Note: the PDK is modified. The flow below ran on IHP SG13G2 with a modified .lib file, in which the cells' delays, pin capacitances and power were randomly rescaled. The results are therefore not those of the original IHP SG13G2. The other PDK files (.lef, .gds, wire RC) are unchanged.

--- src/rtl/onehot_rr_arbiter8.sv ---
// onehot_rr_arbiter8 -- upstream stage of encoder83.
// Captures rising edges on 8 request lines into a sticky pending set. It then
// hands pending requests out one at a time, in round-robin order, as a
// registered one-hot grant with a valid/ready handshake.
//
// Ports:
//   clk          single clock, rising edge
//   rst          synchronous active-high reset
//   req[7:0]     request lines; each 0->1 transition posts one request
//   grant[7:0]   registered one-hot grant, 0 when out_valid=0
//   out_valid    grant holds a valid request
//   out_ready    consumer accepts grant on out_valid && out_ready
//   pending_cnt  popcount of the pending set (registered)
//   overflow     1-cycle pulse: edge on an already-pending channel (merged)

// Per-channel edge detector and sticky pending bit.
module onehot_rr_lane (
  input  logic clk,
  input  logic rst,
  input  logic req_bit,
  input  logic load_bit,
  output logic req_edge,
  output logic pend_q,
  output logic pend_nxt
);
  logic req_q;

  assign req_edge = req_bit & ~req_q;
  // A set from a new edge wins over a clear from loading this channel.
  assign pend_nxt = (pend_q & ~load_bit) | req_edge;

  always_ff @(posedge clk) begin
    if (rst) begin
      req_q  <= 1'b0;
      pend_q <= 1'b0;
    end else begin
      req_q  <= req_bit;
      pend_q <= pend_nxt;
    end
  end
endmodule

module onehot_rr_arbiter8 #(
  parameter int N     = 8,
  parameter int CNT_W = 4
) (
  input  logic             clk,
  input  logic             rst,
  input  logic [N-1:0]     req,
  output logic [N-1:0]     grant,
  output logic             out_valid,
  input  logic             out_ready,
  output logic [CNT_W-1:0] pending_cnt,
  output logic             overflow
);
  localparam int PTR_W = $clog2(N);

  typedef enum logic {EMPTY = 1'b0, FULL = 1'b1} state_t;

  state_t           state_q, state_nxt;
  logic [N-1:0]     req_edge, pend_q, pend_nxt, load_mask;
  logic [PTR_W-1:0] ptr_q, sel_idx;
  logic             sel_found, load;
  logic [CNT_W-1:0] cnt_nxt;

  // ---------------------------------------------------------------- lanes
  for (genvar i = 0; i < N; i++) begin : g_lane
    onehot_rr_lane u_lane (
      .clk      (clk),
      .rst      (rst),
      .req_bit  (req[i]),
      .load_bit (load_mask[i]),
      .req_edge (req_edge[i]),
      .pend_q   (pend_q[i]),
      .pend_nxt (pend_nxt[i])
    );
  end

  // ------------------------------------------------------------ selection
  // First pending bit at or after ptr, wrapping; the PTR_W-bit add wraps 7->0.
  // Only the registered pending set is searched, never the same-cycle edge.
  always_comb begin
    logic [PTR_W-1:0] idx;
    sel_found = 1'b0;
    sel_idx   = ptr_q;
    idx       = '0;
    for (int k = 0; k < N; k++) begin
      idx = ptr_q + PTR_W'(k);
      if (!sel_found && pend_q[idx]) begin
        sel_found = 1'b1;
        sel_idx   = idx;
      end
    end
  end

  // Load when the output slot is empty or is being drained this edge.
  assign load      = sel_found && (state_q == EMPTY || out_ready);
  assign load_mask = load ? (N'(1) << sel_idx) : '0;

  always_comb begin
    cnt_nxt = '0;
    for (int k = 0; k < N; k++) cnt_nxt = cnt_nxt + CNT_W'(pend_nxt[k]);
  end

  // ------------------------------------------------------------------ FSM
  always_ff @(posedge clk) begin
    if (rst) state_q <= EMPTY;
    else     state_q <= state_nxt;
  end

  always_comb begin
    state_nxt = state_q;
    case (state_q)
      EMPTY:   if (sel_found) state_nxt = FULL;
      FULL:    if (out_ready) state_nxt = sel_found ? FULL : EMPTY;
      default: state_nxt = EMPTY;
    endcase
  end

  always_comb begin
    out_valid = (state_q == FULL);
  end

  // ---------------------------------------------------- registered outputs
  always_ff @(posedge clk) begin
    if (rst) begin
      grant       <= '0;
      ptr_q       <= '0;
      pending_cnt <= '0;
      overflow    <= 1'b0;
    end else begin
      if (load) begin
        grant <= load_mask;
        ptr_q <= sel_idx + PTR_W'(1);
      end else if (state_q == FULL && out_ready) begin
        grant <= '0;
      end
      pending_cnt <= cnt_nxt;
      // An edge on the channel being loaded re-posts it; that is not a loss.
      overflow    <= |(req_edge & pend_q & ~load_mask);
    end
  end
endmodule
--- config.mk ---
export PLATFORM = ihp-sg13g2
export DESIGN_NAME = onehot_rr_arbiter8
export DESIGN_NICKNAME = d
export VERILOG_FILES = /design/src/rtl/onehot_rr_arbiter8.sv
export SDC_FILE = /design/constraint.sdc
export NUM_CORES = 1
export LEC_CHECK = 0
export ABC_CLOCK_PERIOD_IN_PS = 2300
export BUFFER_PORTS_ARGS = -buffer_cell sg13g2_buf_2
export CORE_MARGIN = 25
export CORE_UTILIZATION = 35
export CTS_BUF_LIST = sg13g2_buf_8
export DETAILED_ROUTE_END_ITERATION = 6
export LIB_FILES = /design/modified/sg13g2_stdcell_typ_1p20V_25C.lib
export SYNTH_ARGS = -nofsm -noshare
export SYNTH_HDL_FRONTEND = slang
export SYNTH_HIERARCHICAL = 1
export SYNTH_SLANG_ARGS = --single-unit
--- constraint.sdc ---
create_clock -name clk -period 2.3 [get_ports clk]
set_input_delay 0.23 -clock clk [delete_from_list [all_inputs] [get_ports clk]]
set_output_delay 0.23 -clock clk [all_outputs]
set_load 0.01 [all_outputs]
--- ihp-sg13g2_excerpts/config.mk ---
# Some lines of ihp-sg13g2/config.mk
# The design's config.mk overrides what is set with ?=.
export DONT_USE_CELLS += \
sg13g2_lgcp_1 \
sg13g2_sighold \
sg13g2_slgcp_1 \
sg13g2_dfrbp_2
export IO_PLACER_V ?= Metal2
export IO_PLACER_H ?= Metal3
export CORE_MARGIN ?= 17.5
export PLACE_DENSITY ?= 0.65
export MIN_ROUTING_LAYER    ?= Metal2
export MAX_ROUTING_LAYER    ?= Metal5
--- ihp-sg13g2_excerpts/tech.lef ---
# Some lines of ihp-sg13g2/lef/sg13g2_tech.lef
LAYER Metal1
  TYPE ROUTING ;
  DIRECTION HORIZONTAL ;
  PITCH 0.42 ;
  WIDTH 0.16 ;
END Metal1
LAYER Metal2
  TYPE ROUTING ;
  DIRECTION VERTICAL ;
  PITCH 0.48 ;
  WIDTH 0.20 ;
END Metal2
LAYER Metal3
  TYPE ROUTING ;
  DIRECTION HORIZONTAL ;
  PITCH 0.42 ;
  WIDTH 0.20 ;
END Metal3
LAYER Metal4
  TYPE ROUTING ;
  DIRECTION VERTICAL ;
  PITCH 0.48 ;
  WIDTH 0.20 ;
END Metal4
LAYER Metal5
  TYPE ROUTING ;
  DIRECTION HORIZONTAL ;
  PITCH 0.42 ;
  WIDTH 0.20 ;
END Metal5
# Some lines of ihp-sg13g2/lef/sg13g2_stdcell.lef
SITE CoreSite
  CLASS CORE ;
  SIZE 0.48 BY 3.78 ;
END CoreSite
--- ihp-sg13g2_excerpts/setRC.tcl ---
# Some lines of ihp-sg13g2/setRC.tcl
# kohm/um and pF/um, for estimates until the routed wires are extracted.
set_layer_rc -layer Metal2 -resistance 2.53519E-03 -capacitance 1.69121E-04
set_layer_rc -layer Metal3 -resistance 1.54329E-03 -capacitance 1.82832E-04
set_layer_rc -layer Metal4 -resistance 6.31424E-04 -capacitance 1.66454E-04
set_layer_rc -layer Metal5 -resistance 6.84051E-04 -capacitance 8.57431E-05
set_wire_rc -signal -resistance 2.07259E-03 -capacitance 1.73072E-04
set_wire_rc -clock -resistance 2.48603E-03 -capacitance 1.44812E-04
--- ihp-sg13g2_excerpts/modified/cells.lib ---
/* modified .lib: these are not the original PDK's values */
/* Excerpt of the modified library that the flow read. Cells: for some kinds of gate, the type with
   the most instances after synthesis of run 1. It also covers part of the worst setup path after
   synthesis of run 1. Delay tables are given for some arcs of that path, cut to the rows and
   columns near its slews and loads. Where several tables fit an arc's edges, the slowest sets its
   delay; tables that set no delay on this path are left out. Further tables are examples, with
   their first few index points only. Everything else is left out. */
/* /design/modified/sg13g2_stdcell_typ_1p20V_25C.lib (modified) */
library (sg13g2_stdcell_typ_1p20V_25C) {
  delay_model : table_lookup;
  capacitive_load_unit (1,pf);
  leakage_power_unit : "1pW";
  time_unit : "1ns";
  voltage_unit : "1V";
  input_threshold_pct_fall : 50;
  input_threshold_pct_rise : 50;
  nom_voltage : 1.2;
  output_threshold_pct_fall : 50;
  output_threshold_pct_rise : 50;
  slew_lower_threshold_pct_fall : 20;
  slew_lower_threshold_pct_rise : 20;
  slew_upper_threshold_pct_fall : 80;
  slew_upper_threshold_pct_rise : 80;
  power_lut_template (POWER_7x7ds1) {
    variable_1 : input_transition_time;
    variable_2 : total_output_net_capacitance;
  }
  lu_table_template (TIMING_DELAY_7x7ds1) {
    variable_1 : input_net_transition;
    variable_2 : total_output_net_capacitance;
  }
  power_lut_template (passive_POWER_7x1ds1) {
    variable_1 : input_transition_time;
  }
  cell (sg13g2_a21o_1) {
    area : 12.7008;
    pin (X) {
      direction : "output";
      function : "((A1*A2)+B1)";
      timing () {
        related_pin : "B1";
        timing_sense : positive_unate;
        timing_type : combinational;
        when : "(A1 * !A2)";
        cell_fall (TIMING_DELAY_7x7ds1) {
          index_1 ("0.0186, 0.0966");
          index_2 ("0.001, 0.0234, 0.039");
          values ( \
            "0.0667037, 0.114517, 0.141119", \
            "0.090687, 0.138776, 0.165613" \
          );
        }
      }
    }
    pin (A1) {
      direction : "input";
      capacitance : 0.00252735;
      rise_capacitance : 0.00252028;
      fall_capacitance : 0.00253443;
    }
    pin (A2) {
      direction : "input";
      capacitance : 0.00261083;
      rise_capacitance : 0.00265179;
      fall_capacitance : 0.00256985;
    }
    pin (B1) {
      direction : "input";
      capacitance : 0.00244742;
      rise_capacitance : 0.00250724;
      fall_capacitance : 0.0023876;
    }
  }
  cell (sg13g2_a21oi_1) {
    area : 9.072;
    cell_leakage_power : 154.544;
    pin (Y) {
      direction : "output";
      function : "!((A1*A2)+B1)";
      internal_power () {
        related_pin : "B1";
        rise_power (POWER_7x7ds1) {
          index_1 ("0.0186, 0.0966");
          index_2 ("0.001, 0.0234");
          values ( \
            "0.00328512, 0.00394057", \
            "0.00319805, 0.00357601" \
          );
        }
      }
    }
    pin (A1) {
      direction : "input";
      capacitance : 0.00280295;
      rise_capacitance : 0.00277691;
      fall_capacitance : 0.00282899;
    }
    pin (A2) {
      direction : "input";
      capacitance : 0.00283603;
      rise_capacitance : 0.00287911;
      fall_capacitance : 0.00279294;
    }
    pin (B1) {
      direction : "input";
      capacitance : 0.00267681;
      rise_capacitance : 0.00274238;
      fall_capacitance : 0.00261124;
    }
  }
  cell (sg13g2_and2_1) {
    area : 9.072;
    cell_leakage_power : 156.875;
    pin (X) {
      direction : "output";
      function : "(A*B)";
      timing () {
        related_pin : "A";
        timing_sense : positive_unate;
        timing_type : combinational;
        cell_fall (TIMING_DELAY_7x7ds1) {
          index_1 ("0.0186, 0.0966");
          index_2 ("0.001, 0.0234");
          values ( \
            "0.040594, 0.0808546", \
            "0.064755, 0.106019" \
          );
        }
      }
    }
    pin (A) {
      direction : "input";
      capacitance : 0.00177979;
      rise_capacitance : 0.00178106;
      fall_capacitance : 0.00177852;
    }
    pin (B) {
      direction : "input";
      capacitance : 0.00177528;
      rise_capacitance : 0.00181265;
      fall_capacitance : 0.00173792;
    }
  }
  cell (sg13g2_buf_16) {
    area : 45.36;
    pin (X) {
      direction : "output";
      function : "A";
      timing () {
        related_pin : "A";
        timing_sense : positive_unate;
        timing_type : combinational;
        cell_rise (TIMING_DELAY_7x7ds1) {
          index_1 ("0.0186, 0.0966");
          index_2 ("0.001, 0.3744");
          values ( \
            "0.0503726, 0.116948", \
            "0.084249, 0.151898" \
          );
        }
      }
    }
    pin (A) {
      direction : "input";
      capacitance : 0.0158564;
      rise_capacitance : 0.0161223;
      fall_capacitance : 0.0155905;
    }
  }
  cell (sg13g2_buf_8) {
    area : 23.5872;
    cell_leakage_power : 914.351;
    pin (X) {
      direction : "output";
      function : "A";
    }
    pin (A) {
      direction : "input";
      capacitance : 0.00796618;
      rise_capacitance : 0.00809923;
      fall_capacitance : 0.00783313;
    }
  }
  cell (sg13g2_dfrbpq_1) {
    area : 48.9888;
    cell_leakage_power : 750.459;
    pin (Q) {
      direction : "output";
      function : "IQ";
      timing () {
        related_pin : "CLK";
        timing_sense : non_unate;
        timing_type : rising_edge;
        cell_rise (TIMING_DELAY_7x7ds1) {
          index_1 ("0.0186, 0.0966");
          index_2 ("0.001, 0.0234");
          values ( \
            "0.146933, 0.208263", \
            "0.18225, 0.24412" \
          );
        }
      }
    }
    pin (CLK) {
      direction : "input";
      capacitance : 0.00188338;
      rise_capacitance : 0.00201916;
      fall_capacitance : 0.00172498;
      internal_power () {
        rise_power (passive_POWER_7x1ds1) {
          index_1 ("0.0186, 0.0966, 0.174");
          values ( \
            "0.0141399, 0.0136454, 0.0136792" \
          );
        }
      }
    }
    pin (D) {
      direction : "input";
      capacitance : 0.000965342;
      rise_capacitance : 0.00095848;
      fall_capacitance : 0.00097221;
    }
    pin (RESET_B) {
      direction : "input";
      capacitance : 0.00345893;
      rise_capacitance : 0.00346568;
      fall_capacitance : 0.0034533;
    }
    ff (IQ,IQN) {
      clear : "RESET_B'";
      clocked_on : "CLK";
      next_state : "D";
    }
  }
  cell (sg13g2_inv_1) {
    area : 5.4432;
    cell_leakage_power : 79.384;
    pin (Y) {
      direction : "output";
      function : "!(A)";
      timing () {
        related_pin : "A";
        timing_sense : negative_unate;
        timing_type : combinational;
        cell_rise (TIMING_DELAY_7x7ds1) {
          index_1 ("0.0186, 0.0966, 0.174");
          index_2 ("0.001, 0.0234");
          values ( \
            "0.0178913, 0.0738603", \
            "0.0346551, 0.11082", \
            "0.0430296, 0.140096" \
          );
        }
      }
    }
    pin (A) {
      direction : "input";
      capacitance : 0.00226529;
      rise_capacitance : 0.00230617;
      fall_capacitance : 0.00222441;
    }
  }
  cell (sg13g2_mux4_1) {
    area : 38.1024;
    cell_leakage_power : 753.26;
    pin (X) {
      direction : "output";
      function : "(A0*(!S0*!S1))+(A1*(S0*!S1))+(A2*(!S0*S1))+(A3*(S0*S1))";
      timing () {
        related_pin : "S0";
        timing_sense : negative_unate;
        timing_type : combinational;
        when : "(A2 * !A3 * S1)";
        cell_fall (TIMING_DELAY_7x7ds1) {
          index_1 ("0.0186, 0.0966");
          index_2 ("0.001, 0.0234, 0.039");
          values ( \
            "0.1773, 0.250959, 0.287565", \
            "0.213329, 0.28686, 0.323564" \
          );
        }
      }
    }
    pin (A0) {
      direction : "input";
      capacitance : 0.00186421;
      rise_capacitance : 0.00189334;
      fall_capacitance : 0.00183508;
    }
    pin (A1) {
      direction : "input";
      capacitance : 0.00184903;
      rise_capacitance : 0.00187637;
      fall_capacitance : 0.00182169;
    }
    pin (A2) {
      direction : "input";
      capacitance : 0.0018633;
      rise_capacitance : 0.00189128;
      fall_capacitance : 0.00183533;
    }
    pin (A3) {
      direction : "input";
      capacitance : 0.00190468;
      rise_capacitance : 0.00193187;
      fall_capacitance : 0.00187749;
    }
    pin (S0) {
      direction : "input";
      capacitance : 0.00552668;
      rise_capacitance : 0.00658654;
      fall_capacitance : 0.00446682;
    }
    pin (S1) {
      direction : "input";
      capacitance : 0.00336209;
      rise_capacitance : 0.00339911;
      fall_capacitance : 0.00332508;
    }
  }
  cell (sg13g2_nand2_1) {
    area : 7.2576;
    cell_leakage_power : 75.5584;
    pin (Y) {
      direction : "output";
      function : "!(A*B)";
      timing () {
        related_pin : "B";
        timing_sense : negative_unate;
        timing_type : combinational;
        cell_fall (TIMING_DELAY_7x7ds1) {
          index_1 ("0.0186, 0.0966, 0.174");
          index_2 ("0.001, 0.0234, 0.039");
          values ( \
            "0.0364633, 0.133302, 0.199533", \
            "0.0620822, 0.171662, 0.238709", \
            "0.07693, 0.204213, 0.274562" \
          );
        }
      }
      internal_power () {
        related_pin : "B";
        rise_power (POWER_7x7ds1) {
          index_1 ("0.0186, 0.0966");
          index_2 ("0.001, 0.0234, 0.039");
          values ( \
            "0.00237851, 0.00255841, 0.00252831", \
            "0.00219249, 0.00239242, 0.00239876" \
          );
        }
      }
    }
    pin (A) {
      direction : "input";
      capacitance : 0.00196243;
      rise_capacitance : 0.0019908;
      fall_capacitance : 0.00193407;
    }
    pin (B) {
      direction : "input";
      capacitance : 0.00202512;
      rise_capacitance : 0.0021053;
      fall_capacitance : 0.00194494;
    }
  }
  cell (sg13g2_nor2_1) {
    area : 7.2576;
    cell_leakage_power : 140.97;
    pin (Y) {
      direction : "output";
      function : "!(A+B)";
    }
    pin (A) {
      direction : "input";
      capacitance : 0.00243254;
      rise_capacitance : 0.00240974;
      fall_capacitance : 0.00245534;
    }
    pin (B) {
      direction : "input";
      capacitance : 0.00233525;
      rise_capacitance : 0.00239422;
      fall_capacitance : 0.00227627;
    }
  }
  cell (sg13g2_nor2b_2) {
    area : 12.7008;
    pin (Y) {
      direction : "output";
      function : "!(A+!B_N)";
      timing () {
        related_pin : "A";
        timing_sense : negative_unate;
        timing_type : combinational;
        cell_rise (TIMING_DELAY_7x7ds1) {
          index_1 ("0.0186, 0.0966");
          index_2 ("0.001, 0.0468");
          values ( \
            "0.0273425, 0.148557", \
            "0.0456617, 0.179996" \
          );
        }
      }
    }
    pin (A) {
      direction : "input";
      capacitance : 0.00453732;
      rise_capacitance : 0.00466238;
      fall_capacitance : 0.00441226;
    }
    pin (B_N) {
      direction : "input";
      capacitance : 0.00214438;
      rise_capacitance : 0.00218002;
      fall_capacitance : 0.00210874;
    }
  }
  cell (sg13g2_o21ai_1) {
    area : 9.072;
    cell_leakage_power : 102.578;
    pin (Y) {
      direction : "output";
      function : "!((A1+A2)*B1)";
      timing () {
        related_pin : "A2";
        timing_sense : negative_unate;
        timing_type : combinational;
        cell_fall (TIMING_DELAY_7x7ds1) {
          index_1 ("0.0186, 0.0966");
          index_2 ("0.001, 0.0234");
          values ( \
            "0.022807, 0.0775303", \
            "0.036288, 0.0978698" \
          );
        }
      }
    }
    pin (A1) {
      direction : "input";
      capacitance : 0.00286582;
      rise_capacitance : 0.00294455;
      fall_capacitance : 0.00278708;
    }
    pin (A2) {
      direction : "input";
      capacitance : 0.00283951;
      rise_capacitance : 0.00299841;
      fall_capacitance : 0.00268061;
    }
    pin (B1) {
      direction : "input";
      capacitance : 0.00272819;
      rise_capacitance : 0.00280468;
      fall_capacitance : 0.00265169;
    }
  }
  cell (sg13g2_or2_1) {
    area : 9.072;
    cell_leakage_power : 128.682;
    pin (X) {
      direction : "output";
      function : "(A+B)";
      timing () {
        related_pin : "B";
        timing_sense : positive_unate;
        timing_type : combinational;
        cell_fall (TIMING_DELAY_7x7ds1) {
          index_1 ("0.0186, 0.0966");
          index_2 ("0.001, 0.0234, 0.039");
          values ( \
            "0.0756943, 0.1327, 0.164253", \
            "0.10382, 0.161586, 0.193426" \
          );
        }
      }
    }
    pin (A) {
      direction : "input";
      capacitance : 0.00232062;
      rise_capacitance : 0.00231174;
      fall_capacitance : 0.0023295;
    }
    pin (B) {
      direction : "input";
      capacitance : 0.00215929;
      rise_capacitance : 0.00220802;
      fall_capacitance : 0.00211055;
    }
  }
  cell (sg13g2_tiehi) {
    area : 7.2576;
    cell_leakage_power : 65.034;
    pin (L_HI) {
      direction : "output";
      function : "1";
    }
  }
  cell (sg13g2_xnor2_1) {
    area : 14.5152;
    cell_leakage_power : 278.517;
    pin (Y) {
      direction : "output";
      function : "!(A^B)";
      timing () {
        related_pin : "A";
        timing_sense : non_unate;
        timing_type : combinational;
        cell_rise (TIMING_DELAY_7x7ds1) {
          index_1 ("0.0186, 0.0966, 0.174");
          index_2 ("0.001, 0.0234");
          values ( \
            "0.0320937, 0.109985", \
            "0.0483433, 0.128964", \
            "0.0584378, 0.145357" \
          );
        }
      }
    }
    pin (A) {
      direction : "input";
      capacitance : 0.00556557;
      rise_capacitance : 0.00559843;
      fall_capacitance : 0.00553271;
    }
    pin (B) {
      direction : "input";
      capacitance : 0.00503743;
      rise_capacitance : 0.00505851;
      fall_capacitance : 0.00501634;
    }
  }
}
# results with the modified .lib
Yosys cells after proc, flatten, opt, wreduce, memory -nomap -nowiden
Index checks and enable logic that the tools add are counted.
- input port bits: 11
- output and inout bits: 14
- register bits: 33
- shift-type cells: 1
- bitwise operators: 44
- $add $sub $neg: 15
- reductions and logical operators: 19
- magnitude comparators: 8
- mux-type cells: 37
- operators by type and width (operator ; number):
    3-bit by 4-bit less-than comparator with 1-bit output, second input constant ; 8
    1-bit binary-select mux with 3-bit select ; 8
    8-bit two-way mux ; 3
    3-bit two-way mux ; 7
    1-bit two-way mux ; 18
    1-bit inverter ; 17
    4-bit by 1-bit adder with 4-bit output ; 4
    1-bit bitwise AND ; 16
    8-bit bitwise AND ; 2
    3-bit adder, second input constant ; 4
    1-bit logical AND ; 9
    8-bit inverter ; 1
    1-bit bitwise OR ; 8
    8-bit OR reduction ; 1
    1-bit by 3-bit << shifter with 8-bit output, first input constant ; 1
    1-bit logical NOT ; 7
    3-bit by 1-bit adder with 3-bit output, second input constant ; 2
    3-bit by 2-bit adder with 3-bit output, second input constant ; 2
    3-bit by 1-bit adder with 4-bit output ; 1
    2-bit by 1-bit adder with 3-bit output ; 1
    1-bit by 1-bit adder with 2-bit output ; 1
    1-bit one-hot mux with 2 select lines ; 1
    2-bit nonzero test ; 1
    1-bit logical OR ; 1

Logic depth before layout (Yosys ltp)
Gate-level depths: netlist of run 1.
- word-level depth: 36
- mapped depth: 24
- mapped depth without buffers: 21

Hierarchy
The synthesis of run 1 kept the hierarchy.
- by module, submodules not included (module ; cells an instance ; area an instance (µm²) ; instances ; seq. area each (µm²)):
    onehot_rr_arbiter8 ; 265 ; 3552.3 ; 1 ; 832.8
    onehot_rr_lane ; 9 ; 165.1 ; 8 ; 98.0

Worst setup path after synthesis of run 1
No wires, ideal clock.
- kind: reg-to-reg
- start point: register ptr_q[0]
- end point: register pending_cnt[2]
- data required time: 2183 ps
- data arrival time: 1878 ps
- buffers on the path: 2
- setup slack: 305 ps
- cell stages (with the launch flop): 22
- library setup time: 117 ps
- path through: dfrbpq_1 -> buf_16 -> buf_16 -> mux4_1 -> mux2_1 -> a21o_1 -> o21ai_1 -> mux2_2 -> nor2b_2 -> nand2b_1 -> or2_1 -> inv_1 -> nand2b_1 -> nand2_1 -> and2_1 -> nand2b_1 -> a22oi_1 -> o21ai_1 -> nand2b_1 -> o21ai_1 -> a21oi_1 -> nor3_1
- elaborated cells between the ends (all ways): 86
- classes of those cells: add/sub (14); shift (1); mux (32); bitwise (24); reduce/logical (15)
- RTL lines (what ; line ; RTL):
    start, declared ; 62 ; logic [PTR_W-1:0] ptr_q, sel_idx;
    start signal, assigned ; 134 ; ptr_q <= sel_idx + PTR_W'(1);
    parallel branches: the longest is 25 deep, another holds 3-bit by 1-bit adder with 3-bit output ; n/a ;
    8-bit two-way mux (*) ; 98 ; assign load_mask = load ? (N'(1) << sel_idx) : '0;
    net load_mask[6] ; 61 ; logic [N-1:0] req_edge, pend_q, pend_nxt, load_mask;
    1-bit inverter (*) ; 30 ; assign pend_nxt = (pend_q & ~load_bit) | req_edge;
    1-bit bitwise AND (*) ; 30 ;
    1-bit bitwise OR (*) ; 30 ;
    net pend_nxt[6] ; 61 ;
    4-bit by 1-bit adder with 4-bit output (*) (2 in a row) ; 102 ; for (int k = 0; k < N; k++) cnt_nxt = cnt_nxt + CNT_W'(pend_nxt[k]);
    end signal, assigned ; 138 ; pending_cnt <= cnt_nxt;
    end, declared ; 53 ; output logic [CNT_W-1:0] pending_cnt,
Mark *: on every way through the listed nets, which the timed path passes. The select of a mux whose other input is x is not followed.
A chain may end at the register's enable or synchronous reset.

Worst setup path in the final report of run 1
- start point: register ptr_q[1]
- end point: register pending_cnt[2]
- elaborated cells between the ends (all ways): 86
- classes of those cells: add/sub (14); shift (1); mux (32); bitwise (24); reduce/logical (15)
- RTL lines (what ; line):
    parallel branches: the longest is 25 deep, another holds 3-bit by 1-bit adder with 3-bit output ; n/a
    8-bit two-way mux (*) ; 98
    net load_mask[5] ; 61
    1-bit inverter (*) ; 30
    1-bit bitwise AND (*) ; 30
    1-bit bitwise OR (*) ; 30
    net pend_nxt[5] ; 61
    4-bit by 1-bit adder with 4-bit output (*) (3 in a row) ; 102
Marks and branches as above.

Cells and area after synthesis of run 1, for the excerpt's cell types
- instances and area (cell ; number ; area (µm²)):
    nand2_1 ; 34 ; 246.8
    dfrbpq_1 ; 33 ; 1616.6
    a21oi_1 ; 26 ; 235.9
    o21ai_1 ; 23 ; 208.7
    nor2_1 ; 22 ; 159.7
    inv_1 ; 20 ; 108.9
    and2_1 ; 18 ; 163.3
    xnor2_1 ; 14 ; 203.2
    tiehi ; 9 ; 65.3
    mux4_1 ; 6 ; 228.6
    buf_8 ; 4 ; 94.3
    or2_1 ; 4 ; 36.3
    a21o_1 ; 3 ; 38.1
    buf_16 ; 2 ; 90.7
    nor2b_2 ; 1 ; 12.7
    types not in the excerpt (23) ; 118 ; 1364.1
    all cells ; 337 ; 4873.2

Worst setup path after synthesis of run 1, arc by arc
No wires, ideal clock.
- kind: reg-to-reg
- launch clock arrival: 0.0000 ns
- arcs (cell ; arc ; edges ; input slew (ns) ; fanout ; load (pF) ; arc delay (ns)):
    dfrbpq_1 ; CLK->Q ; rise->rise ; 0.0000 ; 1 ; 0.0161 ; 0.1798
    buf_16 ; A->X ; rise->rise ; 0.0707 ; 8 ; 0.0411 ; 0.0802
    buf_16 ; A->X ; rise->rise ; 0.0239 ; 10 ; 0.0333 ; 0.0584
    mux4_1 ; S0->X ; rise->fall ; 0.0203 ; 2 ; 0.0036 ; 0.1867
    mux2_1 ; A0->X ; fall->fall ; 0.0368 ; 3 ; 0.0065 ; 0.1118
    a21o_1 ; B1->X ; fall->fall ; 0.0414 ; 1 ; 0.0027 ; 0.0773
    o21ai_1 ; A2->Y ; fall->rise ; 0.0199 ; 1 ; 0.0034 ; 0.0441
    mux2_2 ; S->X ; rise->fall ; 0.0411 ; 4 ; 0.0138 ; 0.1744
    nor2b_2 ; A->Y ; fall->rise ; 0.0480 ; 3 ; 0.0060 ; 0.0482
    nand2b_1 ; B->Y ; rise->fall ; 0.0429 ; 3 ; 0.0059 ; 0.0692
    or2_1 ; B->X ; fall->fall ; 0.0525 ; 3 ; 0.0078 ; 0.1054
    inv_1 ; A->Y ; fall->rise ; 0.0373 ; 1 ; 0.0016 ; 0.0234
    nand2b_1 ; A_N->Y ; rise->rise ; 0.0163 ; 2 ; 0.0078 ; 0.0740
    nand2_1 ; B->Y ; rise->fall ; 0.0531 ; 4 ; 0.0124 ; 0.1001
    and2_1 ; A->X ; fall->fall ; 0.0869 ; 3 ; 0.0063 ; 0.0714
    nand2b_1 ; A_N->Y ; fall->fall ; 0.0231 ; 2 ; 0.0054 ; 0.0866
    a22oi_1 ; B1->Y ; fall->rise ; 0.0494 ; 1 ; 0.0030 ; 0.0600
    o21ai_1 ; A2->Y ; rise->fall ; 0.0525 ; 3 ; 0.0061 ; 0.0418
    nand2b_1 ; A_N->Y ; fall->fall ; 0.0329 ; 3 ; 0.0111 ; 0.1164
    o21ai_1 ; A1->Y ; fall->rise ; 0.0811 ; 1 ; 0.0029 ; 0.0598
    a21oi_1 ; A2->Y ; rise->fall ; 0.0406 ; 1 ; 0.0024 ; 0.0429
    nor3_1 ; B->Y ; fall->rise ; 0.0289 ; 1 ; 0.0010 ; 0.0661
- data arrival time: 1.8781 ns
- data required time: 2.1828 ns
- setup slack: 0.3046 ns

# results with the modified .lib
==> flow_summary.json, run 1 <==
{
  "outcome": "finished clean",
  "crit_top_cell": "xnor2_1",
  "first_pass_iters": 4,
  "power-per-cell-area_nw_per_um2": 625,
  "hp-class": "in -> reg",
  "cp_cell_sequence": "buf_8 -> mux2_2 -> a221oi_1 -> and2_2 -> nand4_1 -> o21ai_1 -> a21oi_2 -> xnor2_1 -> nand3_1 -> inv_1 -> nand2b_2 -> nand2_2 -> buf_2 -> xnor2_1 -> xnor2_1 -> xnor2_1 -> nand2_2 -> nand2b_1 -> nor2_2 -> nor3_2",
  "cp_slowest_stage_delay_ns": 0.23,
  "synth-seq-area-share_pct": 33.2,
  "vias": 2625,
  "ant_nets": 0,
  "coreArea_um2": 13300,
  "viasPerCell": 5.63,
  "hold_viol": 0,
  "ys_ff_latch": 33,
  "fin_nets": 472,
  "fin_crit_sh_pct": 95.0,
  "critPathMaxFanout": 7,
  "drt_iter0_drc": 181,
  "setup_viol": 0,
  "synth_warnings": 11,
  "cap_violations": 0,
  "netlist.top_cell.by_area": "dfrbpq_1",
  "dieHeight_um": 168,
  "gp_congestion": 0.476,
  "drv_fanout": 0,
  "grt_pass1_vias": 2613,
  "ios": 25,
  "pre_cts_ws_ns": -0.00967,
  "cts.root.buffer_cell": "buf_8",
  "path_buf_inv": 3,
  "fp-row-count": 30,
  "synth-main-ff-cell": "dfrbpq_1",
  "critPathCaptureType": "flip-flop",
  "cts.sinks": 33,
  "crit_slowest_cell": "dfrbpq_2",
  "yosysUniqueCellTypes": 38,
  "numPortBuffers": 24,
  "tightest_slew_ns": 0.192,
  "drc": 0,
  "place_hpwl_um": 7950,
  "fin_ws_ns": 0.116,
  "crit_family": "simple AND/OR/NAND/NOR gates",
  "antenna_found_initial": 0,
  "cts_tree": "done",
  "num_antenna_cells": 0,
  "synth.area.top_cells": "dfrbpq_1 33%, nand2_1 5.1%, a21oi_1 4.8%",
  "netlist_instances": 337,
  "min_period_ns": 2.18,
  "insertion_delay_ns": 0.15,
  "power_w": 0.00374,
  "grt_max_degree": 9,
  "power.leakage_nw": 553,
  "layout-drive-gt1-share_pct": 18.2,
  "synth_area_per_cell_um2": 14.5,
  "worst_ep_arrival_time_ns": 2.22,
  "layoutNonFillerInstCount": 466,
  "peakVddDrop_v": 0.00691,
  "maxSlewHeadroom_pct": 92.3,
  "slew_viol_final": 0,
  "fin_skew_ns": 0.00472,
  "timing.fmax_mhz": 458,
  "cp.required_ns": 2.34,
  "syn_to_final_growth_pct": 22.9,
  "die_x_um": 168,
  "grt_pass1_wl_um": 15800,
  "synthTopCellsByCount": "34 x nand2_1, 33 x dfrbpq_1, 26 x a21oi_1",
  "fillerInstances": 851,
  "synth_top_area_share_pct": 33.2,
  "clk_pin_slew_ns": 0.02,
  "cts_buffers": 9,
  "yosysMostFrequentCell": "nand2_1",
  "rsz0062_at_grt": "true",
  "netlist_area_um2": 4870,
  "routed_wl_um": 10100,
  "htree_num_levels": 3,
  "tap_cells": 0,
  "start_kind": "flip-flop",
  "critPathKind": "reg -> reg",
  "grt_usage_pct": 4.81,
  "clk_path_buf_depth": 2,
  "gr-total-overflow": 0,
  "die-area_um2": 28200,
  "initial_utilization_pct": 36.7,
  "drt-wirelength-per-cell_um": 21.7,
  "place_inst": 421
}
sequential cells by signal, indices dropped and copies added, names as in the netlist:
| signal | count |
|---|---|
| overflow | 1 |
| grant | 8 |
| out_valid | 1 |
| ptr_q | 3 |
| g_lane.u_lane/pend_q | 8 |
| g_lane.u_lane/req_q | 8 |
| pending_cnt | 4 |
worst paths after layout:
path | start | to | slack (ns) | cells past startpoint
setup / recovery | ptr_q[1] | pending_cnt[2] | 0.12 | 20
hold / removal | req[6] | g_lane[6].u_lane/req_q | 0.23 | 2
hold reg to reg | grant[7] | grant[7] | 0.26 | 2
setup reg to reg | ptr_q[1] | pending_cnt[2] | 0.12 | 20
cell families (layout without fill, tap and decap cells):
logic type / Yosys count / in the layout / synth area share [%]
xor+xnor: 15 / 15 / 4.47
simple gates: 158 / 158 / 29.9
compound gates: 75 / 75 / 16.2
mux: 13 / 13 / 7.33
buf+inv: 34 / 139 / 7.60
flops: 33 / 33 / 33.2
other cells: 9 / 33 / 1.34
cell usage in the layout (no fill, tap or decap), drive strengths merged, types with 4 or more instances in the layout:
| cell type | count |
|---|---|
| buf | 111 |
| a21oi | 35 |
| nand2 | 34 |
| tiehi | 33 |
| dfrbpq | 33 |
| inv | 28 |
| nand2b | 24 |
| o21ai | 23 |
| nor2 | 23 |
| and2 | 18 |
| nor2b | 18 |
| xnor2 | 14 |
| nand3 | 10 |
| nor3 | 9 |
| a22oi | 8 |
| mux2 | 7 |
| mux4 | 6 |
| a221oi | 6 |
| or2 | 4 |
| and3 | 4 |
| nor4 | 4 |
metal layers:
layer	GRT usage, %	routed length [µm]	vias up
Metal1	-	-	1405
Metal2	12.8	5650	1129
Metal3	7.03	3960	91
Metal4	0.0950	513	0
Metal5	0	0	-
layout make-up:
type / count / area [µm²] / share of cell area, %
clock buffers: 9 / 212 / 3.54
repair buffers: 102 / 871 / 14.5
multi-input cells: 261 / 2890 / 48.2
flip-flops and latches: 33 / 1620 / 27.1
inverters: 21 / 116 / 1.94
clock inverters: 7 / 38.1 / 0.636
tie cells: 33 / 240 / 4.00
worst reg2reg max path, stage delays in order (launching register included):
cell      delay (ns)
dfrbpq_2        0.23
buf_8           0.09
mux2_2          0.17
a221oi_1        0.17
and2_2          0.12
nand4_1         0.10
o21ai_1         0.08
a21oi_2         0.07
xnor2_1         0.10
nand3_1         0.14
inv_1           0.04
nand2b_2        0.09
nand2_2         0.07
buf_2           0.09
xnor2_1         0.06
xnor2_1         0.06
xnor2_1         0.07
nand2_2         0.09
nand2b_1        0.14
nor2_2          0.07
nor3_2          0.04
timing repair:
item                                   CTS  global route
hold buffers                             0             0
resized for setup                        1            32
pin swaps                                1            25
setup endpoints to repair                3             4
endpoints found under the hold margin    0             0
setup buffers                            1            28
power breakdown:
part | switching (W) | internal (W)
clock network | 0.000145 | 0.000326
logic | 0.000871 | 0.00112
registers | 0.0000637 | 0.00122
total | 0.00108 | 0.00266
metrics by stage:
| stage | area (µm²) | hold slack (ns) | setup TNS (ns) | util (%) |
|---|---|---|---|---|
| 3_3_place_gp | 5390 | 0.255 | 0 | 40.5 |
| 2_1_floorplan | 5050 | 0.265 | 0 | - |
| 5_1_grt | 5990 | 0.221 | -0.109 | 45.1 |
| 6_report | 5990 | 0.228 | 0 | 45.1 |
| 3_5_place_dp | 5390 | 0.257 | -0.00967 | 40.5 |
| 4_1_cts | 5640 | 0.220 | 0 | 42.5 |
(Power assumes the default switching activity.)
==> inputs of run 2 (changes only) <==
--- a/config.mk
+++ b/config.mk
@@ -5,13 +5,14 @@
 export SDC_FILE = /design/constraint.sdc
 export NUM_CORES = 1
 export LEC_CHECK = 0
-export ABC_CLOCK_PERIOD_IN_PS = 2300
+export ABC_CLOCK_PERIOD_IN_PS = 2800
 export BUFFER_PORTS_ARGS = -buffer_cell sg13g2_buf_2
 export CORE_MARGIN = 25
 export CORE_UTILIZATION = 35
 export CTS_BUF_LIST = sg13g2_buf_8
 export DETAILED_ROUTE_END_ITERATION = 6
 export LIB_FILES = /design/modified/sg13g2_stdcell_typ_1p20V_25C.lib
+export PLACE_DENSITY = 0.49
 export SYNTH_ARGS = -nofsm -noshare
 export SYNTH_HDL_FRONTEND = slang
 export SYNTH_HIERARCHICAL = 1
==> constraint.sdc (replaced) <==
create_clock -name clk -period 2.8 [get_ports clk]
set_input_delay 0.28 -clock clk [delete_from_list [all_inputs] [get_ports clk]]
set_output_delay 0.28 -clock clk [all_outputs]
set_load 0.01 [all_outputs]
# results with the modified .lib
==> run 2 against run 1 <==
  * Worst hold slack gained 0.032 ns
  * Global-route usage hardly changed
  * Non-clock buffer count shrank 47
  * Clock power shrank 17%
  * Count of clock-buffer cells in the layout is the same
  * Utilization decreased by 3.7 points
  * Sequential share of layout area rose by 2.3 points
  * Die area did not move
  * Maximum frequency decreased by 14%
  * Wire length fell by 4.5%
  * First-iteration DRC count rose by 30%
  * Clock skew shrank 0.0020 ns
  * Critical path type unchanged
  * Largest cell class unchanged
==> flow_summary.json, run 2 (same netlist as run 1, synthesis figures left out) <==
{
  "outcome": "finished clean",
  "grt_pass1_wl_um": 15800,
  "layout-drive-gt1-share_pct": 14.8,
  "rsz0062_at_grt": "false",
  "worst_ep_arrival_time_ns": 2.57,
  "place_hpwl_um": 7830,
  "critPathCaptureType": "flip-flop",
  "peakVddDrop_v": 0.0200,
  "drc": 0,
  "ctsHoldBuffers": 0,
  "grt_pass1_vias": 2597,
  "hp-class": "reg -> reg",
  "r2r_setup_slack_ns": 0.26,
  "cts.root.buffer_cell": "buf_8",
  "dieHeight_um": 168,
  "timing.fmax_mhz": 394,
  "final_cell_mix": "33 x nand2_1, 33 x dfrbpq_1, 33 x tiehi, 29 x buf_2, 27 x inv_1",
  "cts_tree": "done",
  "cts.sinks": 33,
  "fin_crit_sh_pct": 90.7,
  "finalSetupTns_ns": 0,
  "fillerInstances": 867,
  "gr-total-overflow": 0,
  "clk_path_buf_depth": 2,
  "ant_nets": 0,
  "r2r-end": "pending_cnt[2]",
  "clk_pin_slew_ns": 0.02,
  "gp_congestion": 0.476,
  "antenna_found_initial": 0,
  "drv_fanout": 0,
  "cap_violations": 0,
  "htree_num_levels": 3,
  "drt-wirelength-per-cell_um": 23.1,
  "tightest_slew_ns": 0.203,
  "tap_cells": 0,
  "critPathMaxFanout": 8,
  "insertion_delay_ns": 0.15,
  "power-per-cell-area_nw_per_um2": 515,
  "die-area_um2": 28200,
  "fin_util_pct": 41.4,
  "reg2reg_depth": 23,
  "fp-row-count": 30,
  "cp-endpoint": "pending_cnt[2]",
  "hold_viol": 0,
  "critPathKind": "reg -> reg",
  "vias": 2488,
  "place_inst": 402,
  "fin_skew_ns": 0.00276,
  "num_antenna_cells": 0,
  "reg_top3": "g_lane.u_lane/pend_q x8, g_lane.u_lane/req_q x8, grant x8",
  "syn_to_final_growth_pct": 12.8,
  "min_period_ns": 2.54,
  "fin_nets": 425,
  "cts_buffers": 9,
  "ios": 25,
  "cp-startpoint": "ptr_q[1]",
  "power.leakage_nw": 580,
  "initial_utilization_pct": 36.7,
  "routed_wl_um": 9660,
  "drt_iter0_drc": 235,
  "cp.required_ns": 2.82,
  "placed_area_um2": 5230,
  "slew_viol_final": 0,
  "viasPerCell": 5.94,
  "die_x_um": 168,
  "start_kind": "flip-flop",
  "grt_usage_pct": 4.83,
  "setup_viol": 0,
  "design_area_um2": 5500,
  "first_pass_iters": 4,
  "reg2reg_from": "ptr_q[1]",
  "maxSlewHeadroom_pct": 91.9,
  "numPortBuffers": 24,
  "grt_max_degree": 9,
  "coreArea_um2": 13300,
  "layoutNonFillerInstCount": 419
}
-- run 2: what timing repair did --
item / CTS / global route
setup buffers: 0 / 1
resized for setup: 0 / 4
setup endpoints to repair: 0 / 3
-- run 2: cell type report --
| class | instances | area, µm² | share of cell area [%] |
|---|---|---|---|
| clock inverters | 7 | 38.1 | 0.693 |
| inverters | 21 | 116 | 2.11 |
| repair buffers | 55 | 452 | 8.22 |
| clock buffers | 9 | 212 | 3.86 |
| tie cells | 33 | 240 | 4.35 |
| flip-flops and latches | 33 | 1620 | 29.4 |
| multi-input cells | 261 | 2830 | 51.4 |
-- run 2: how the worst min path moves through the flow --
stage | startpoint | end | slack (ns) | cells after the start
5_1_grt | req[1] | g_lane[1].u_lane/req_q | 0.27 | 2
4_1_cts | grant[7] | grant[7] | 0.26 | 2
6_report | grant[7] | grant[7] | 0.26 | 2
3_5_place_dp | grant[1] | grant[1] | 0.26 | 2
2_1_floorplan | grant[7] | grant[7] | 0.27 | 2
3_3_place_gp | grant[7] | grant[7] | 0.25 | 2
-- run 2: where the power goes --
group,switching (W),total (W),internal [W]
combinational,0.000664,0.00141,0.000747
clock,0.000121,0.000389,0.000268
sequential,0.0000340,0.00103,0.000997
-- run 2: critical path, stage by stage (launching register included) --
cell and delay, ns:
dfrbpq_1 0.19, buf_2 0.12, buf_2 0.11, buf_2 0.11
nor2b_1 0.04, a22oi_1 0.11, nand4_1 0.18, nor4_2 0.18
o21ai_1 0.05, nand2_1 0.04, xnor2_1 0.06, buf_1 0.13
nand3_1 0.17, inv_1 0.04, nand2b_1 0.09, nand2_1 0.13
and2_1 0.09, nand2b_1 0.11, a22oi_1 0.07, o21ai_1 0.05
nand2b_1 0.14, o21ai_1 0.07, a21oi_1 0.05, nor3_1 0.09
-- run 2: metrics by stage --
stage,worst slack [ns],power (W),hold WS (ns)
floorplan,0.805,0.00219,0.265
global placement,0.276,0.00245,0.253
detailed placement,0.232,0.00243,0.256
CTS,0.214,0.00284,0.264
global route,0.0227,0.00303,0.267
finish,0.259,0.00283,0.260
-- run 2: routing by layer --
metal | track usage, % | wire length (µm)
Metal5 | 0 | 0
Metal4 | 0 | 399
Metal2 | 11.9 | 4860
Metal3 | 7.90 | 4400
==> inputs of run 3 (changes only) <==
--- a/config.mk
+++ b/config.mk
@@ -5,6 +5,7 @@
 export SDC_FILE = /design/constraint.sdc
 export NUM_CORES = 1
 export LEC_CHECK = 0
+export ABC_AREA = 1
 export ABC_CLOCK_PERIOD_IN_PS = 2800
 export BUFFER_PORTS_ARGS = -buffer_cell sg13g2_buf_2
 export CORE_MARGIN = 25
# results with the modified .lib
==> run 3 against run 2 <==
  * Final cell count increased by 12%
  * Maximum frequency is 2.1% higher
  * Sequential cell count unchanged
  * Critical path type unchanged
  * Die area fell by 0.71%
  * Largest cell class unchanged
==> flow_summary.json, run 3 <==
{
  "critPathKind": "reg -> reg",
  "r2r-end": "pending_cnt[3]",
  "final_cell_mix": "66 x o21ai_1, 53 x inv_1, 51 x nor2_1, 46 x nand2_1, 33 x tiehi",
  "rsz0062_at_grt": "false",
  "layoutNonFillerInstCount": 469,
  "r2r_setup_slack_ns": 0.31,
  "dieHeight_um": 167,
  "initial_utilization_pct": 36.5,
  "coreArea_um2": 13200,
  "tap_cells": 0,
  "use_metal4_pct": 0,
  "drc": 0,
  "cts.sinks": 33,
  "cts_tree": "done",
  "clk_pin_slew_ns": 0.02,
  "clk_path_buf_depth": 2,
  "hold_viol": 0,
  "min_period_ns": 2.49,
  "ys_ff_latch": 33,
  "reg_top3": "g_lane.u_lane/pend_q x8, g_lane.u_lane/req_q x8, grant x8",
  "numPortBuffers": 24,
  "die_x_um": 167,
  "netlist_instances": 393,
  "synth.area.top_cells": "dfrbpq_1 34%, o21ai_1 12%, nor2_1 7.7%",
  "maxSlewHeadroom_pct": 92.9,
  "fillerInstances": 886,
  "ctsHoldBuffers": 0,
  "grt_pass1_wl_um": 14600,
  "fin_nets": 475,
  "start_kind": "flip-flop",
  "drt-wirelength-per-cell_um": 19.2,
  "layout_commonest_cell": "o21ai_1",
  "synth_top_area_share_pct": 33.5,
  "cp_slowest_stage_delay_ns": 0.23,
  "yosysMostFrequentCell": "o21ai_1",
  "fin_crit_sh_pct": 88.9,
  "grt_usage_pct": 4.55,
  "slew_viol_final": 0,
  "die-area_um2": 28000,
  "reg2reg_from": "ptr_q[0]",
  "top_usage_layer": "Metal2",
  "setup_viol": 0,
  "vias": 2442,
  "netlist.top_cell.by_area": "dfrbpq_1",
  "critPathCaptureType": "flip-flop",
  "viasPerCell": 5.21,
  "cts_buffers": 9,
  "synth-main-ff-cell": "dfrbpq_1",
  "critPathMaxFanout": 8,
  "use_metal3_pct": 8.35,
  "crit_slowest_cell": "dfrbpq_2",
  "drt_iter0_drc": 87,
  "cp-endpoint": "pending_cnt[3]",
  "antenna_found_initial": 0,
  "gp_congestion": 0.490,
  "worst_ep_arrival_time_ns": 2.52,
  "syn_to_final_growth_pct": 12.6,
  "timing.fmax_mhz": 402,
  "whs_ns": 0.264,
  "cap_violations": 0,
  "htree_num_levels": 3,
  "netlist_area_um2": 4820,
  "place_hpwl_um": 7400,
  "cts.root.buffer_cell": "buf_8",
  "ant_nets": 0,
  "cp.required_ns": 2.83,
  "num_antenna_cells": 0,
  "finalSetupTns_ns": 0,
  "fp-row-count": 30,
  "routed_wl_um": 9000,
  "insertion_delay_ns": 0.15,
  "layout-drive-gt1-share_pct": 21.1,
  "ios": 25,
  "reg2reg_depth": 29,
  "gr-total-overflow": 0,
  "fin_skew_ns": 0.00161,
  "synthTopCellsByCount": "66 x o21ai_1, 51 x nor2_1, 46 x inv_1, 46 x nand2_1, 33 x dfrbpq_1",
  "metal2_usage_pct": 9.99,
  "crit_top_cell": "nand2_1",
  "hp-class": "reg -> reg",
  "synth-seq-area-share_pct": 33.5,
  "grt_pass1_vias": 2596,
  "place_inst": 446,
  "tightest_slew_ns": 0.178,
  "first_pass_iters": 4,
  "outcome": "finished clean",
  "grt_max_degree": 9,
  "yosysUniqueCellTypes": 28,
  "cp-startpoint": "ptr_q[0]",
  "synth_warnings": 11,
  "drv_fanout": 0,
  "synth_area_per_cell_um2": 12.3
}
## run 3: routing by layer
metal   vias to the layer above  wire, µm
Metal1                     1369         -
Metal3                       26      4580
Metal2                     1045      4340
Metal4                        2        69
Metal5                        -         5
## run 3: critical path, delay by kind of cell (launching register included)
family,cells,cell delay (ns)
and+or+nand+nor,16,1.12
xor gates and xnor gates,5,0.39
DFF,1,0.23
buffers and inverters,5,0.41
AOI/OAI and AO/OA,3,0.22
## run 3: worst min path at each step
| stage | from | endpoint | slack, ns | cells past startpoint |
|---|---|---|---|---|
| detailed placement | grant[2] | grant[2] | 0.26 | 2 |
| floorplan | g_lane[0].u_lane/req_q | g_lane[0].u_lane/pend_q | 0.26 | 3 |
| CTS | req[2] | g_lane[2].u_lane/req_q | 0.26 | 2 |
| global route | req[2] | g_lane[2].u_lane/req_q | 0.26 | 2 |
| finish | grant[7] | grant[7] | 0.26 | 2 |
| global placement | grant[6] | grant[6] | 0.26 | 2 |
## run 3: cell type report
class / instances / area [µm²] / share of cell area [%]
Sequential cell: 33 / 1620 / 29.8
Multi-Input combinational cell: 278 / 2560 / 47.1
Inverter: 64 / 392 / 7.21
Tie cell: 33 / 240 / 4.41
Clock buffer: 9 / 212 / 3.91
Clock inverter: 7 / 38.1 / 0.701
Timing Repair Buffer: 45 / 376 / 6.91
## run 3: through the flow
| step | instance area (µm²) | setup WS [ns] | utilization [%] |
|---|---|---|---|
| 3_3_place_gp | 5120 | 0.252 | 38.7 |
| 6_report | 5430 | 0.311 | 41.1 |
| 5_1_grt | 5430 | 0.00144 | 41.1 |
| 3_5_place_dp | 5120 | 0.208 | 38.7 |
| 4_1_cts | 5370 | 0.194 | 40.6 |
| 2_1_floorplan | 5000 | 0.707 | - |
## run 3: cell families after synthesis
group                  count (synthesis)  share of synthesized area [%]
AND/OR/NAND/NOR                      161                           28.1
flip-flops                            33                           33.5
buffers and inverters                 73                           12.3
XOR/XNOR                              14                           4.21
other                                  9                           1.35
AO/OA/AOI/OAI                        103                           20.5
## run 3: what timing repair did
action                                  4_1_cts  5_1_grt
gates resized for setup                       0        4
setup buffers                                 0        7
endpoints found under the setup margin        0        3
Power of run 3 is left out: the tool's default activity adds up to more than one toggle a clock period on the data nets, which glitch-free logic cannot reach.
